## src/rtl/debounce_pkg.sv

```systemverilog
// Shared constants and types for the push-button debouncer.
package debounce_pkg;

    localparam int unsigned DEBOUNCE_DEFAULT_CYCLES = 16;
    localparam int unsigned DEBOUNCE_10MS_27MHZ     = 270000;

    typedef logic btn_level_t;

endpackage : debounce_pkg

```

## src/rtl/sync_2ff.sv

```systemverilog
// Generic two-flop synchroniser for asynchronous level inputs, resetting to 0.
module sync_2ff #(
    parameter int unsigned WIDTH = 1
) (
    input  logic             clk,
    input  logic             rst_n,
    input  logic [WIDTH-1:0] d,
    output logic [WIDTH-1:0] q
);

    logic [WIDTH-1:0] s1_q, s1_d;
    logic [WIDTH-1:0] s2_q, s2_d;

    always_comb begin
        s1_d = d;
        s2_d = s1_q;
    end

    always_ff @(posedge clk or negedge rst_n) begin
        if (!rst_n) begin
            s1_q <= '0;
            s2_q <= '0;
        end else begin
            s1_q <= s1_d;
            s2_q <= s2_d;
        end
    end

    assign q = s2_q;

endmodule : sync_2ff

```

## src/rtl/debouncer.sv

```systemverilog
// Push-button debouncer: synchronised input must hold a new level for
// STABLE_CYCLES consecutive edges before the registered output follows it.
module debouncer
    import debounce_pkg::*;
#(
    parameter int unsigned STABLE_CYCLES = DEBOUNCE_DEFAULT_CYCLES
) (
    input  logic clk,
    input  logic rst,
    input  logic btn,
    output logic tecla
);

    localparam int unsigned CNT_W = $clog2(STABLE_CYCLES);
    localparam logic [CNT_W-1:0] CNT_LAST = CNT_W'(STABLE_CYCLES - 1);

    btn_level_t       s2;
    btn_level_t       tecla_q, tecla_d;
    logic [CNT_W-1:0] cnt_q, cnt_d;

    sync_2ff #(
        .WIDTH (1)
    ) u_sync (
        .clk   (clk),
        .rst_n (rst),
        .d     (btn),
        .q     (s2)
    );

    // Any sample matching the current level restarts the stability count.
    always_comb begin
        tecla_d = tecla_q;
        cnt_d   = cnt_q;
        if (s2 == tecla_q) begin
            cnt_d = '0;
        end else if (cnt_q == CNT_LAST) begin
            tecla_d = s2;
            cnt_d   = '0;
        end else begin
            cnt_d = cnt_q + CNT_W'(1);
        end
    end

    always_ff @(posedge clk or negedge rst) begin
        if (!rst) begin
            tecla_q <= 1'b0;
            cnt_q   <= '0;
        end else begin
            tecla_q <= tecla_d;
            cnt_q   <= cnt_d;
        end
    end

    assign tecla = tecla_q;

endmodule : debouncer

```

## config.mk

```make
export PLATFORM = asap7
export DESIGN_NAME = debouncer
export DESIGN_NICKNAME = d
export VERILOG_FILES = /design/src/rtl/debounce_pkg.sv /design/src/rtl/sync_2ff.sv /design/src/rtl/debouncer.sv
export SDC_FILE = /design/constraint.sdc
export NUM_CORES = 1
export LEC_CHECK = 0
export BUFFER_PORTS_ARGS = -buffer_cell BUFx2_ASAP7_75t_R
export CORE_AREA = 1 1 5.1 5.3
export CORNER = TC
export DETAILED_ROUTE_END_ITERATION = 8
export DIE_AREA = 0 0 6.1 6.3
export GPL_ROUTABILITY_DRIVEN = 0
export HOLD_SLACK_MARGIN = 6.0
export SYNTH_ARGS = -nofsm -noshare
export SYNTH_HDL_FRONTEND = slang
export SYNTH_HIERARCHICAL = 1
export SYNTH_MINIMUM_KEEP_SIZE = 0
export SYNTH_SLANG_ARGS = --single-unit
```

## constraint.sdc

```tcl
# times in ps, capacitances in fF
create_clock -name clk -period 200 [get_ports clk]
set_input_delay 40 -clock clk [delete_from_list [all_inputs] [get_ports clk]]
set_output_delay 40 -clock clk [all_outputs]
set_load 0.5 [all_outputs]
```

Word-level counts from Yosys, hierarchy flattened
Cells that the tools add are included.
{"block": "word_totals", "elab_cells": 11, "in_bits": 3, "regBits": 7, "output_inout_bits": 1}
{"block": "op_classes", "addsub": 1, "reduce_logical": 1, "n_eq_ne": 2, "muxes": 2, "bitwise": 1}
{"cell": "$mux 4", "n": 2}
{"cell": "$add 4x1->4 const B", "n": 1}
{"cell": "$eq 4x4->1 const B", "n": 1}
{"cell": "$reduce_and 2->1", "n": 1}
{"cell": "$eq 1x1->1", "n": 1}
{"cell": "$not 1->1", "n": 1}

Depth between registers and ports, before layout
Gate-level depths: netlist (run 1).
{"block": "logic_depth", "ltp_word": 3, "mapped_depth": 3, "depth_no_buf": 3}

By module
Netlist (run 1), hierarchy kept.
{"module": "debouncer", "area_per_inst_um2": 3.237, "n_inst": 1, "cells_each": 19}
{"module": "sync_2ff", "area_per_inst_um2": 0.948, "n_inst": 1, "cells_each": 5}

Least setup slack after synthesis (run 1)
OpenSTA, ideal clock, no wires.
{"block": "synth_timing", "kind": "register to register", "start": "register cnt_q[0]", "end": "register tecla_q (netlist: tecla)", "arrival_time_ps": 154.8, "setup_slack_ps": 26.4, "setup_ps": 18.8, "required_time_ps": 181.2, "synth_period_minus_slack_ps": 173.6, "path_buffers": 0, "stages_incl_launch_ff": 4, "cell_sequence": "DFFASRHQNx1 OR4x1 NAND2x1 OA21x2"}
{"block": "synth_between", "elab_chain_cells": 2}
{"element": "start, declared", "line_no": "debouncer.sv:19", "text": "logic [CNT_W-1:0] cnt_q, cnt_d;"}
{"element": "start signal, assigned", "line_no": "debouncer.sv:50", "text": "cnt_q <= cnt_d;"}
{"element": "$eq 4x4->1", "line_no": "debouncer.sv:36", "text": "end else if (cnt_q == CNT_LAST) begin"}
{"element": "$reduce_and 2->1 (no line)"}
{"element": "end signal, assigned", "line_no": "debouncer.sv:49", "text": "tecla_q <= tecla_d;"}
{"element": "end, declared", "line_no": "debouncer.sv:18", "text": "btn_level_t tecla_q, tecla_d;"}
No other way between the ends.
A chain may end at the register's enable or synchronous reset.

Worst setup path in the final report (run 1)
Ends and elaborated chain as after synthesis.

==> out/qor.yml, run 1 <==
power_and_ir_drop:
  p_per_area_nw_per_um2: 12600
  comb_power_share: 0.119
  p_clk_frac: 0.457
  p_sw_frac: 0.272
  p_seq_frac: 0.424
  switchingPower_uw: 20.7
  p_int_uw: 55.4
  p_leak_uw: 0.00335
  irDropWorstVdd_mv: 2.28
cells_and_area:
  nFillCells: 85
  diodes: 0
  drive_gt1_frac: 0.436
  multiInputGateArea_um2: 1.25
  finalNetCount: 43
  instances_no_fill: 69
  ff_latch_area_um2: 2.65
  final_util: 0.367
  syn_to_final_growth_pct: 43.9
place:
  dp_cells: 63
  numPortBuffers: 3
  hpwl_um: 43.6
floorplan:
  start_util: 0.255
  core_area_um2: 16.4
  rows: 15
  floorplan.die_area_um2: 38.4
  die_x_um: 6.10
  die_y_um: 6.30
  ios: 4
clocking:
  hold_buffers: 2
  postCtsResizedCells: 0
  numClockSinks: 7
  postCtsSetupRepairBufs: 0
  cts_made_buffers: 3
  path_clk_slew_ps: 15
  cts_buffer_depth: 2
  cts_tree: "done"
  clk_latency_ps: 37
  h-tree-depth: 1
  cts-root-buf: "BUFx2"
detailed_routing:
  drc: 0
  firstDrtPassIters: 1
  viasPerCell: 3.64
  post_drt_wl_per_cell_um: 0.797
  totalWireLength_um: 55
  num_vias: 251
  drtIter0Drc: 0
  ant_nets: 0
worst_setup_path:
  critPathMaxStageDelay_ps: 75
  path_depth: 3
  cpMaxStageDelayCell: "DFFASRHQNx1"
  required_ps: 221
  crit_arrival_ps: 202
  path_delay_family: "flip-flops"
  cp-end-kind: "flop"
  rrSetupSlack_ps: 19
  cp_max_fo: 5
  r2r-end: "tecla$_DFFE_PN0P_"
  cp-endpoint: "tecla$_DFFE_PN0P_"
  critical_path_class: "flop to flop"
  start_kind: "flop"
  crit_buf_inv: 0
  r2r-start: "cnt_q[0]$_DFF_PN0_"
  cp_cell_sequence: "OR4x1 > NAND2x1 > OA21x2"
  ff2ff_path_depth: 3
  startpoint: "cnt_q[0]$_DFF_PN0_"
timing:
  maxSlewViolCount: 0
  period_minus_slack_ps: 181
  fin_crit_sh: 0.905
  tightest_slew_ps: 48.6
  fmax_ghz: 5.53
  hold_viol: 0
  skew_ps: 1.76
  finalHoldWorstSlack_ps: 13.2
  setup_viol: 0
  max_slew_margin: 0.848
  final.setup.tns_ps: 0
  rsz0062_at_grt: "false"
grt:
  grt.overflow.total: 0
  first_global_vias: 259
  grt_pass1_wl_um: 109
  grt_max_degree: 8
  grt_usage: 0.0245
synthesis:
  synth.avg_cell_area_um2: 0.174
  synth_area_um2: 4.18
  synthDistinctLibCells: 13
  ys_warn_count: 33
  synth_seq_cells: 7
  yosysSeqAreaShare: 0.634
  synthCells: 24
run_status:
  status: "finished clean"
run:
  maxCapViolations: 0
hold_path:
  holdCritPathClass: "primary input to async pin"
[worst register-to-register path, delay by kind of cell, from the launching register on]
kind               cells  stage delay (ps)
and+or+nand+nor        2               67
AOI/OAI and AO/OA      1               23
DFF                    1               75
[cell usage in the layout (no fill, tap or decap), drive strengths merged]
| cell | netlist | routed |
|---|---|---|
| NAND2 | 2 | 2 |
| XOR2 | 1 | 1 |
| TIEHI | 2 | 7 |
| XNOR2 | 1 | 1 |
| OR4 | 1 | 1 |
| BUF | 0 | 10 |
| INV | 3 | 3 |
| OAI21 | 1 | 1 |
| OA21 | 1 | 1 |
| DFFASRHQN | 7 | 7 |
| OR3 | 1 | 1 |
| AND3 | 2 | 2 |
| AND2 | 2 | 2 |
[stage by stage]
step	worst slack (ps)	area [um2]	total power, uW
after floorplan	26.4	4.40	38.5
after global placement	21.6	5.58	41.2
after detailed placement	20.9	5.58	41.3
after CTS	18.3	6.02	76.9
after global routing	13.7	6.02	80.2
final	19.1	6.02	76.1
[cell type report]
| type | instances | area share |
|---|---|---|
| Tap cell | 30 | 0.145 |
| Tie cell | 7 | 0.0508 |
| Timing Repair Buffer | 6 | 0.0751 |
| Clock buffer | 4 | 0.0484 |
| Inverter | 3 | 0.0315 |
| Multi-Input combinational cell | 12 | 0.208 |
| Sequential cell | 7 | 0.441 |
[logic make-up after synthesis]
kind of cell | share of synthesized area
simple gates | 0.171
flops | 0.634
buf+inv | 0.0453
compound gates | 0.0523
xor+xnor | 0.0767
other cells | 0.0209
[Yosys cell counts]
cell,instances,area [um2]
AND2x2,2,0.175
INVx1,1,0.0437
NAND2x1,2,0.175
OR4x1,1,0.102
OA21x2,1,0.102
INVx3,2,0.146
OR3x1,1,0.0875
XOR2x2,1,0.160
AND3x1,2,0.175
OAI21x1,1,0.117
DFFASRHQNx1,7,2.65
XNOR2x2,1,0.160
TIEHIx1,2,0.0875
[power groups by stage]
| stage | Clock, uW | Sequential [uW] | Combinational, uW |
|---|---|---|---|
| finish | 34.8 | 32.3 | 9.07 |
| global placement | 0 | 32.9 | 8.31 |
| detailed placement | 0 | 32.9 | 8.37 |
| CTS | 35.5 | 32.3 | 9.07 |
| global route | 38.0 | 32.5 | 9.75 |
| floorplan | 0 | 33.1 | 5.42 |
[registers in the layout (all words and copies together), names as in the netlist]
register     flops
cnt_q            4
tecla            1
u_sync/q         1
u_sync/s1_q      1
[worst min path at each step]
stage,slack [ps],from,end,cells after the start
floorplan,19,rst,cnt_q[0]$_DFF_PN0_,0
global placement,39,rst,u_sync/q$_DFF_PN0_,1
detailed placement,39,rst,tecla$_DFFE_PN0P_,1
CTS,12,rst,tecla$_DFFE_PN0P_,2
global route,12,rst,cnt_q[1]$_DFF_PN0_,2
finish,13,rst,tecla$_DFFE_PN0P_,2
[metal layers]
metal,up-vias,global-route usage,routed length (um)
M1,96,-,-
M2,138,0.0426,18
M3,11,0.0415,26
M4,6,0.0195,6
M5,0,0.0196,3
M6,0,0,0
M7,-,0,0
Note: power is estimated with default switching activity, not from simulation.
==> run 2, diff against run 1 <==
==> constraint.sdc (replaced) <==
# times in ps, capacitances in fF
create_clock -name clk -period 215 [get_ports clk]
set_input_delay 43 -clock clk [delete_from_list [all_inputs] [get_ports clk]]
set_output_delay 43 -clock clk [all_outputs]
set_load 0.5 [all_outputs]
==> run 2 against run 1 <==
Effect of this change:
- critical path depth fell by 1
- non-clock buffer count fell by 1
- clock skew is 0.41 ps higher
- wire length decreased by 1.8%
- largest power group unchanged
==> out/qor.yml, run 2 (same netlist as run 1, synthesis figures left out) <==
run_status:
  status: "finished clean"
timing:
  max_slew_margin: 0.852  # +0.00368
  rsz0062_at_grt: "false"
  fin_crit_sh: 0.858
  period_minus_slack_ps: 184
  maxSlewViolCount: 0  # unchanged
  fmax_ghz: 5.42
  finalHoldWorstSlack_ps: 14.7  # +1.56 ps
  tightest_slew_ps: 47.5  # -1.18 ps
  final.setup.tns_ps: 0  # unchanged
  setup_viol: 0  # unchanged
  hold_viol: 0  # unchanged
  skew_ps: 2.17  # +0.408 ps
clocking:
  numClockSinks: 7  # unchanged
  h-tree-depth: 1  # unchanged
  postCtsResizedCells: 0  # unchanged
  cts-root-buf: "BUFx2"
  cts_made_buffers: 3  # unchanged
  path_clk_slew_ps: 16  # about the same
  cts_tree: "done"
  cts_buffer_depth: 2  # unchanged
  postCtsSetupRepairBufs: 0  # unchanged
  clk_latency_ps: 37  # about the same
detailed_routing:
  num_vias: 244  # -2.8%
  drc: 0  # unchanged
  totalWireLength_um: 54  # -1.8%
  drtIter0Drc: 0  # unchanged
  ant_nets: 0  # unchanged
  viasPerCell: 3.59  # -1.4%
  firstDrtPassIters: 1  # unchanged
  post_drt_wl_per_cell_um: 0.794  # -0.37%
power_and_ir_drop:
  p_seq_frac: 0.429  # +0.005
  p_leak_uw: 0.00321  # -4.2%
  p_clk_frac: 0.468  # +0.011
  p_int_uw: 50.8  # -8.2%
  switchingPower_uw: 19.8  # -4.2%
  p_per_area_nw_per_um2: 11900  # -5.8%
  finalPower_uw: 70.7  # -7.1%
  p_sw_frac: 0.281  # +0.00870
  irDropWorstVdd_mv: 1.19  # -48%
  comb_power_share: 0.103  # -0.016
run:
  maxCapViolations: 0  # unchanged
worst_setup_path:
  cp-end-kind: "output port"
  critical_path_class: "flop to output port"
  rrSetupSlack_ps: 33  # +14 ps
  required_ps: 172  # -49 ps
  cp-endpoint: "tecla"
  startpoint: "tecla$_DFFE_PN0P_"
  ff2ff_path_depth: 3  # unchanged
  start_kind: "flop"
  crit_arrival_ps: 141  # -61 ps
  r2r-end: "tecla$_DFFE_PN0P_"
  cp_max_fo: 3  # -2
  r2r-start: "cnt_q[0]$_DFF_PN0_"
grt:
  grt_usage: 0.0227  # -0.00176
  grt_max_degree: 8  # unchanged
  first_global_vias: 243  # -6.2%
  grt_pass1_wl_um: 95  # -13%
  grt.overflow.total: 0  # unchanged
floorplan:
  ios: 4  # unchanged
  core_area_um2: 16.4  # unchanged
  die_x_um: 6.10  # unchanged
  floorplan.die_area_um2: 38.4  # unchanged
  die_y_um: 6.30  # unchanged
  start_util: 0.255  # unchanged
  rows: 15  # unchanged
place:
  dp_cells: 62  # -1.6%
  numPortBuffers: 3  # unchanged
  hpwl_um: 41.3  # -5.3%
cells_and_area:
  largest_reg_flops: 4  # unchanged
  instances_no_fill: 68  # -1.4%
  finalNetCount: 42  # -2.3%
  final_util: 0.362  # -0.00533
  layout_commonest_cell: "BUFx2"
  diodes: 0  # unchanged
  syn_to_final_growth_pct: 41.8
  drive_gt1_frac: 0.421  # -0.0148
  largest-register: "cnt_q"
  final_cell_mix: "BUFx2, DFFASRHQNx1, TIEHIx1"
  nFillCells: 85  # unchanged
hold_path:
  holdCritPathClass: "primary input to async pin"
[run 2: per-stage QoR]
stage | setup WS [ps] | cell area, um2
4_1_cts | 29.8 | 5.86
3_5_place_dp | 36.5 | 5.50
6_report | 30.6 | 5.93
3_3_place_gp | 38.0 | 5.50
5_1_grt | 26.1 | 5.93
2_1_floorplan | 41.4 | 4.40
[run 2: worst min path at each step]
stage          start                     to  slack [ps]  cells after the start
2_1_floorplan    rst     cnt_q[0]$_DFF_PN0_          22                      0
3_3_place_gp     rst     u_sync/q$_DFF_PN0_          42                      1
3_5_place_dp     rst  u_sync/s1_q$_DFF_PN0_          42                      1
4_1_cts          btn  u_sync/s1_q$_DFF_PN0_           6                      1
5_1_grt          rst  u_sync/s1_q$_DFF_PN0_          15                      2
6_report         rst      tecla$_DFFE_PN0P_          15                      2
[run 2: power groups by stage]
stage | clock network [uW] | registers [uW] | logic [uW]
detailed placement | 0 | 30.9 | 6.66
global placement | 0 | 30.9 | 6.60
global route | 35.1 | 30.5 | 7.73
finish | 33.1 | 30.3 | 7.27
CTS | 33.7 | 30.3 | 7.00
floorplan | 0 | 30.8 | 5.04
[run 2: cell type report]
cell class,instances,area [um2],share of cell area
Sequential cell,7,2.65,0.447
Multi-Input combinational cell,12,1.25,0.211
Tap cell,30,0.875,0.147
Timing Repair Buffer,5,0.365,0.0614
Tie cell,7,0.306,0.0516
Clock buffer,4,0.292,0.0491
Inverter,3,0.190,0.0319
[run 2: repair_timing]
| item | CTS | global route |
|---|---|---|
| hold buffers | 1 | 1 |
| endpoints found under the hold margin | 7 | 1 |
| endpoints found under the setup margin | 0 | 0 |
[run 2: layer usage]
| layer | up-vias | wire (um) | global-route usage |
|---|---|---|---|
| M1 | 94 | - | - |
| M2 | 132 | 20 | 0.0413 |
| M3 | 12 | 23 | 0.0317 |
| M4 | 6 | 5 | 0.0161 |
| M5 | 0 | 5 | 0.0272 |
| M6 | 0 | 0 | 0 |
| M7 | - | 0 | 0 |
[run 2: worst max-delay path: stages, from the launching register on]
cell,delay [ps]
DFFASRHQNx1,71
INVx1,14
BUFx2,19
==> run 3, diff against run 2 <==
--- a/config.mk
+++ b/config.mk
@@ -5,6 +5,7 @@
 export SDC_FILE = /design/constraint.sdc
 export NUM_CORES = 1
 export LEC_CHECK = 0
+export ABC_AREA = 1
 export BUFFER_PORTS_ARGS = -buffer_cell BUFx2_ASAP7_75t_R
 export CORE_AREA = 1 1 5.1 5.3
 export CORNER = TC
==> run 3 against run 2 <==
Effect of this change:
- final cell count grew 7.4%
- worst setup slack lost 4.6 ps
- clock-buffer cell count is the same
- fmax shrank 2.4%
- hold slack lost 6.9 ps
- critical path type unchanged
- largest power group unchanged
- highest routed layer unchanged
==> out/qor.yml, run 3 <==
synthesis:
  yosysSeqAreaShare: 0.535  # -0.0989
  synth_top_cell_area_share: 0.535  # -0.0989
  synth_area_um2: 4.96  # +18%
  synthCells: 30  # +25%
  synth_common_cells: "DFFASRHQNx1, INVx1"
  async_flop_share: 1.00  # unchanged
  synth_seq_cells: 7  # unchanged
  synth.most_common_cell: "DFFASRHQNx1"
  synthTopCellsByArea: "DFFASRHQNx1, NOR3x1, NAND2x2"
  synth.avg_cell_area_um2: 0.165  # -5.2%
  synth_top_area_cell: "DFFASRHQNx1"
  ys_warn_count: 33  # unchanged
  synth-main-ff-cell: "DFFASRHQNx1"
  synthDistinctLibCells: 14  # +1
cells_and_area:
  instances_no_fill: 73  # +7.4%
  largest_reg_flops: 4  # unchanged
  diodes: 0  # unchanged
  drive_gt1_frac: 0.372  # -0.0490
  final_cell_mix: "BUFx2, DFFASRHQNx1, TIEHIx1"
  finalNetCount: 47  # +12%
  stdcell_area_um2: 6.63  # +12%
  largest-register: "cnt_q"
  layout_commonest_cell: "BUFx2"
  nFillCells: 81  # -4.7%
  syn_to_final_growth_pct: 33.8
timing:
  rsz0062_at_grt: "false"
  period_minus_slack_ps: 189  # +4.61 ps
  fin_crit_sh: 0.879  # +0.0214
  max_slew_margin: 0.804  # -0.0473
  final.setup.tns_ps: 0  # unchanged
  skew_ps: 1.81  # -0.355 ps
  fmax_ghz: 5.29  # -2.4%
  maxSlewViolCount: 0  # unchanged
  finalHoldWorstSlack_ps: 7.82  # -6.92 ps
  tightest_slew_ps: 62.6  # +15.1 ps
  hold_viol: 0  # unchanged
  setup_viol: 0  # unchanged
floorplan:
  die_y_um: 6.30  # unchanged
  floorplan.die_area_um2: 38.4  # unchanged
  start_util: 0.302  # +0.0471
  rows: 15  # unchanged
  die_x_um: 6.10  # unchanged
  ios: 4  # unchanged
  core_area_um2: 16.4  # unchanged
worst_setup_path:
  crit_arrival_ps: 146  # +5 ps
  start_kind: "flop"
  cp-end-kind: "output port"
  critical_path_class: "flop to output port"
  cp_max_fo: 2  # -1
  required_ps: 172  # about the same
  ff2ff_path_depth: 4  # +1
detailed_routing:
  ant_nets: 0  # unchanged
  viasPerCell: 3.81  # +6.1%
  wl_m3_um: 25  # +8.7%
  drc: 0  # unchanged
  m2Wirelength_um: 17  # -15%
  num_vias: 278  # +14%
  wl_m4_um: 9  # +80%
  drtIter0Drc: 0  # unchanged
  totalWireLength_um: 54  # unchanged
  firstDrtPassIters: 1  # unchanged
  post_drt_wl_per_cell_um: 0.740  # -6.8%
grt:
  first_global_vias: 265  # +9.1%
  grt_max_degree: 8  # unchanged
  grt.overflow.total: 0  # unchanged
  grt_pass1_wl_um: 102  # +7.4%
  grt_usage: 0.0231  # +0.000408
clocking:
  numClockSinks: 7  # unchanged
  h-tree-depth: 1  # unchanged
  postCtsSetupRepairBufs: 0  # unchanged
  cts_tree: "done"
  cts_made_buffers: 3  # unchanged
  clk_latency_ps: 36  # about the same
  cts_buffer_depth: 2  # unchanged
  hold_buffers: 1  # unchanged
  path_clk_slew_ps: 14  # -2 ps
  cts-root-buf: "BUFx2"
  postCtsResizedCells: 0  # unchanged
hold_path:
  holdCritPathClass: "primary input to flop"
  hold_path_depth: 1
run_status:
  status: "finished clean"
place:
  numPortBuffers: 3  # unchanged
  dp_cells: 68  # +9.7%
  dpl-instance-area_um2: 6.27  # +14%
  hpwl_um: 47.4  # +15%
power_and_ir_drop:
  p_leak_uw: 0.00363  # +13%
  finalPower_uw: 69.5  # -1.7%
  irDropWorstVdd_mv: 1.82  # +53%
  p_per_area_nw_per_um2: 10500  # -12%
run:
  maxCapViolations: 0  # unchanged
[run 3: area by class of cell]
type,instances,area (um2),share of cell area
Multi-Input combinational cell,15,1.90,0.286
Inverter,6,0.321,0.0484
Sequential cell,7,2.65,0.400
Tap cell,30,0.875,0.132
Tie cell,7,0.306,0.0462
Timing Repair Buffer,4,0.292,0.0440
Clock buffer,4,0.292,0.0440
[run 3: layer usage]
layer  share of wire  global-route usage  up-vias
M4              0.17              0.0218        4
M5             0.019              0.0131        0
M2              0.31              0.0415      146
M1                 -                   -      107
M3              0.46              0.0399       21
M6                 0                   0        0
M7                 0                   0        -
[run 3: through the flow]
stage / setup slack [ps] / utilization
2_1_floorplan: 48.6 / -
3_3_place_gp: 41.7 / 0.382
3_5_place_dp: 41.4 / 0.382
4_1_cts: 24.7 / 0.404
5_1_grt: 18.9 / 0.404
6_report: 26.0 / 0.404
[run 3: report_power, final]
| group | internal, uW | switching, uW | leakage (uW) |
|---|---|---|---|
| sequential | 27.9 | 2.58 | 0.00111 |
| combinational | 3.12 | 4.22 | 0.00224 |
| clock | 18.7 | 13.0 | 0.000273 |
| total | 49.7 | 19.8 | 0.00363 |
[run 3: worst max-delay path: stages (launching register included)]
cell and delay, ps:
DFFASRHQNx1 66, INVx1 22, BUFx2 22
[run 3: worst paths after layout]
path	from	end	slack, ps
min	btn	u_sync/s1_q$_DFF_PN0_	8
max	tecla$_DFFE_PN0P_	tecla	26
max in group asynchronous	rst	u_sync/s1_q$_DFF_PN0_	184
max reg2reg	cnt_q[0]$_DFF_PN0_	tecla$_DFFE_PN0P_	42
min reg2reg	u_sync/s1_q$_DFF_PN0_	u_sync/q$_DFF_PN0_	50
min in group asynchronous	rst	cnt_q[2]$_DFF_PN0_	16
[run 3: kinds of logic (layout without fill, tap and decap cells)]
group / after synthesis / in the layout / synth area share
other cells: 2 / 7 / 0.0176
simple gates: 11 / 11 / 0.276
buf+inv: 6 / 14 / 0.0647
xor+xnor: 1 / 1 / 0.0353
flops: 7 / 7 / 0.535
compound gates: 3 / 3 / 0.0706
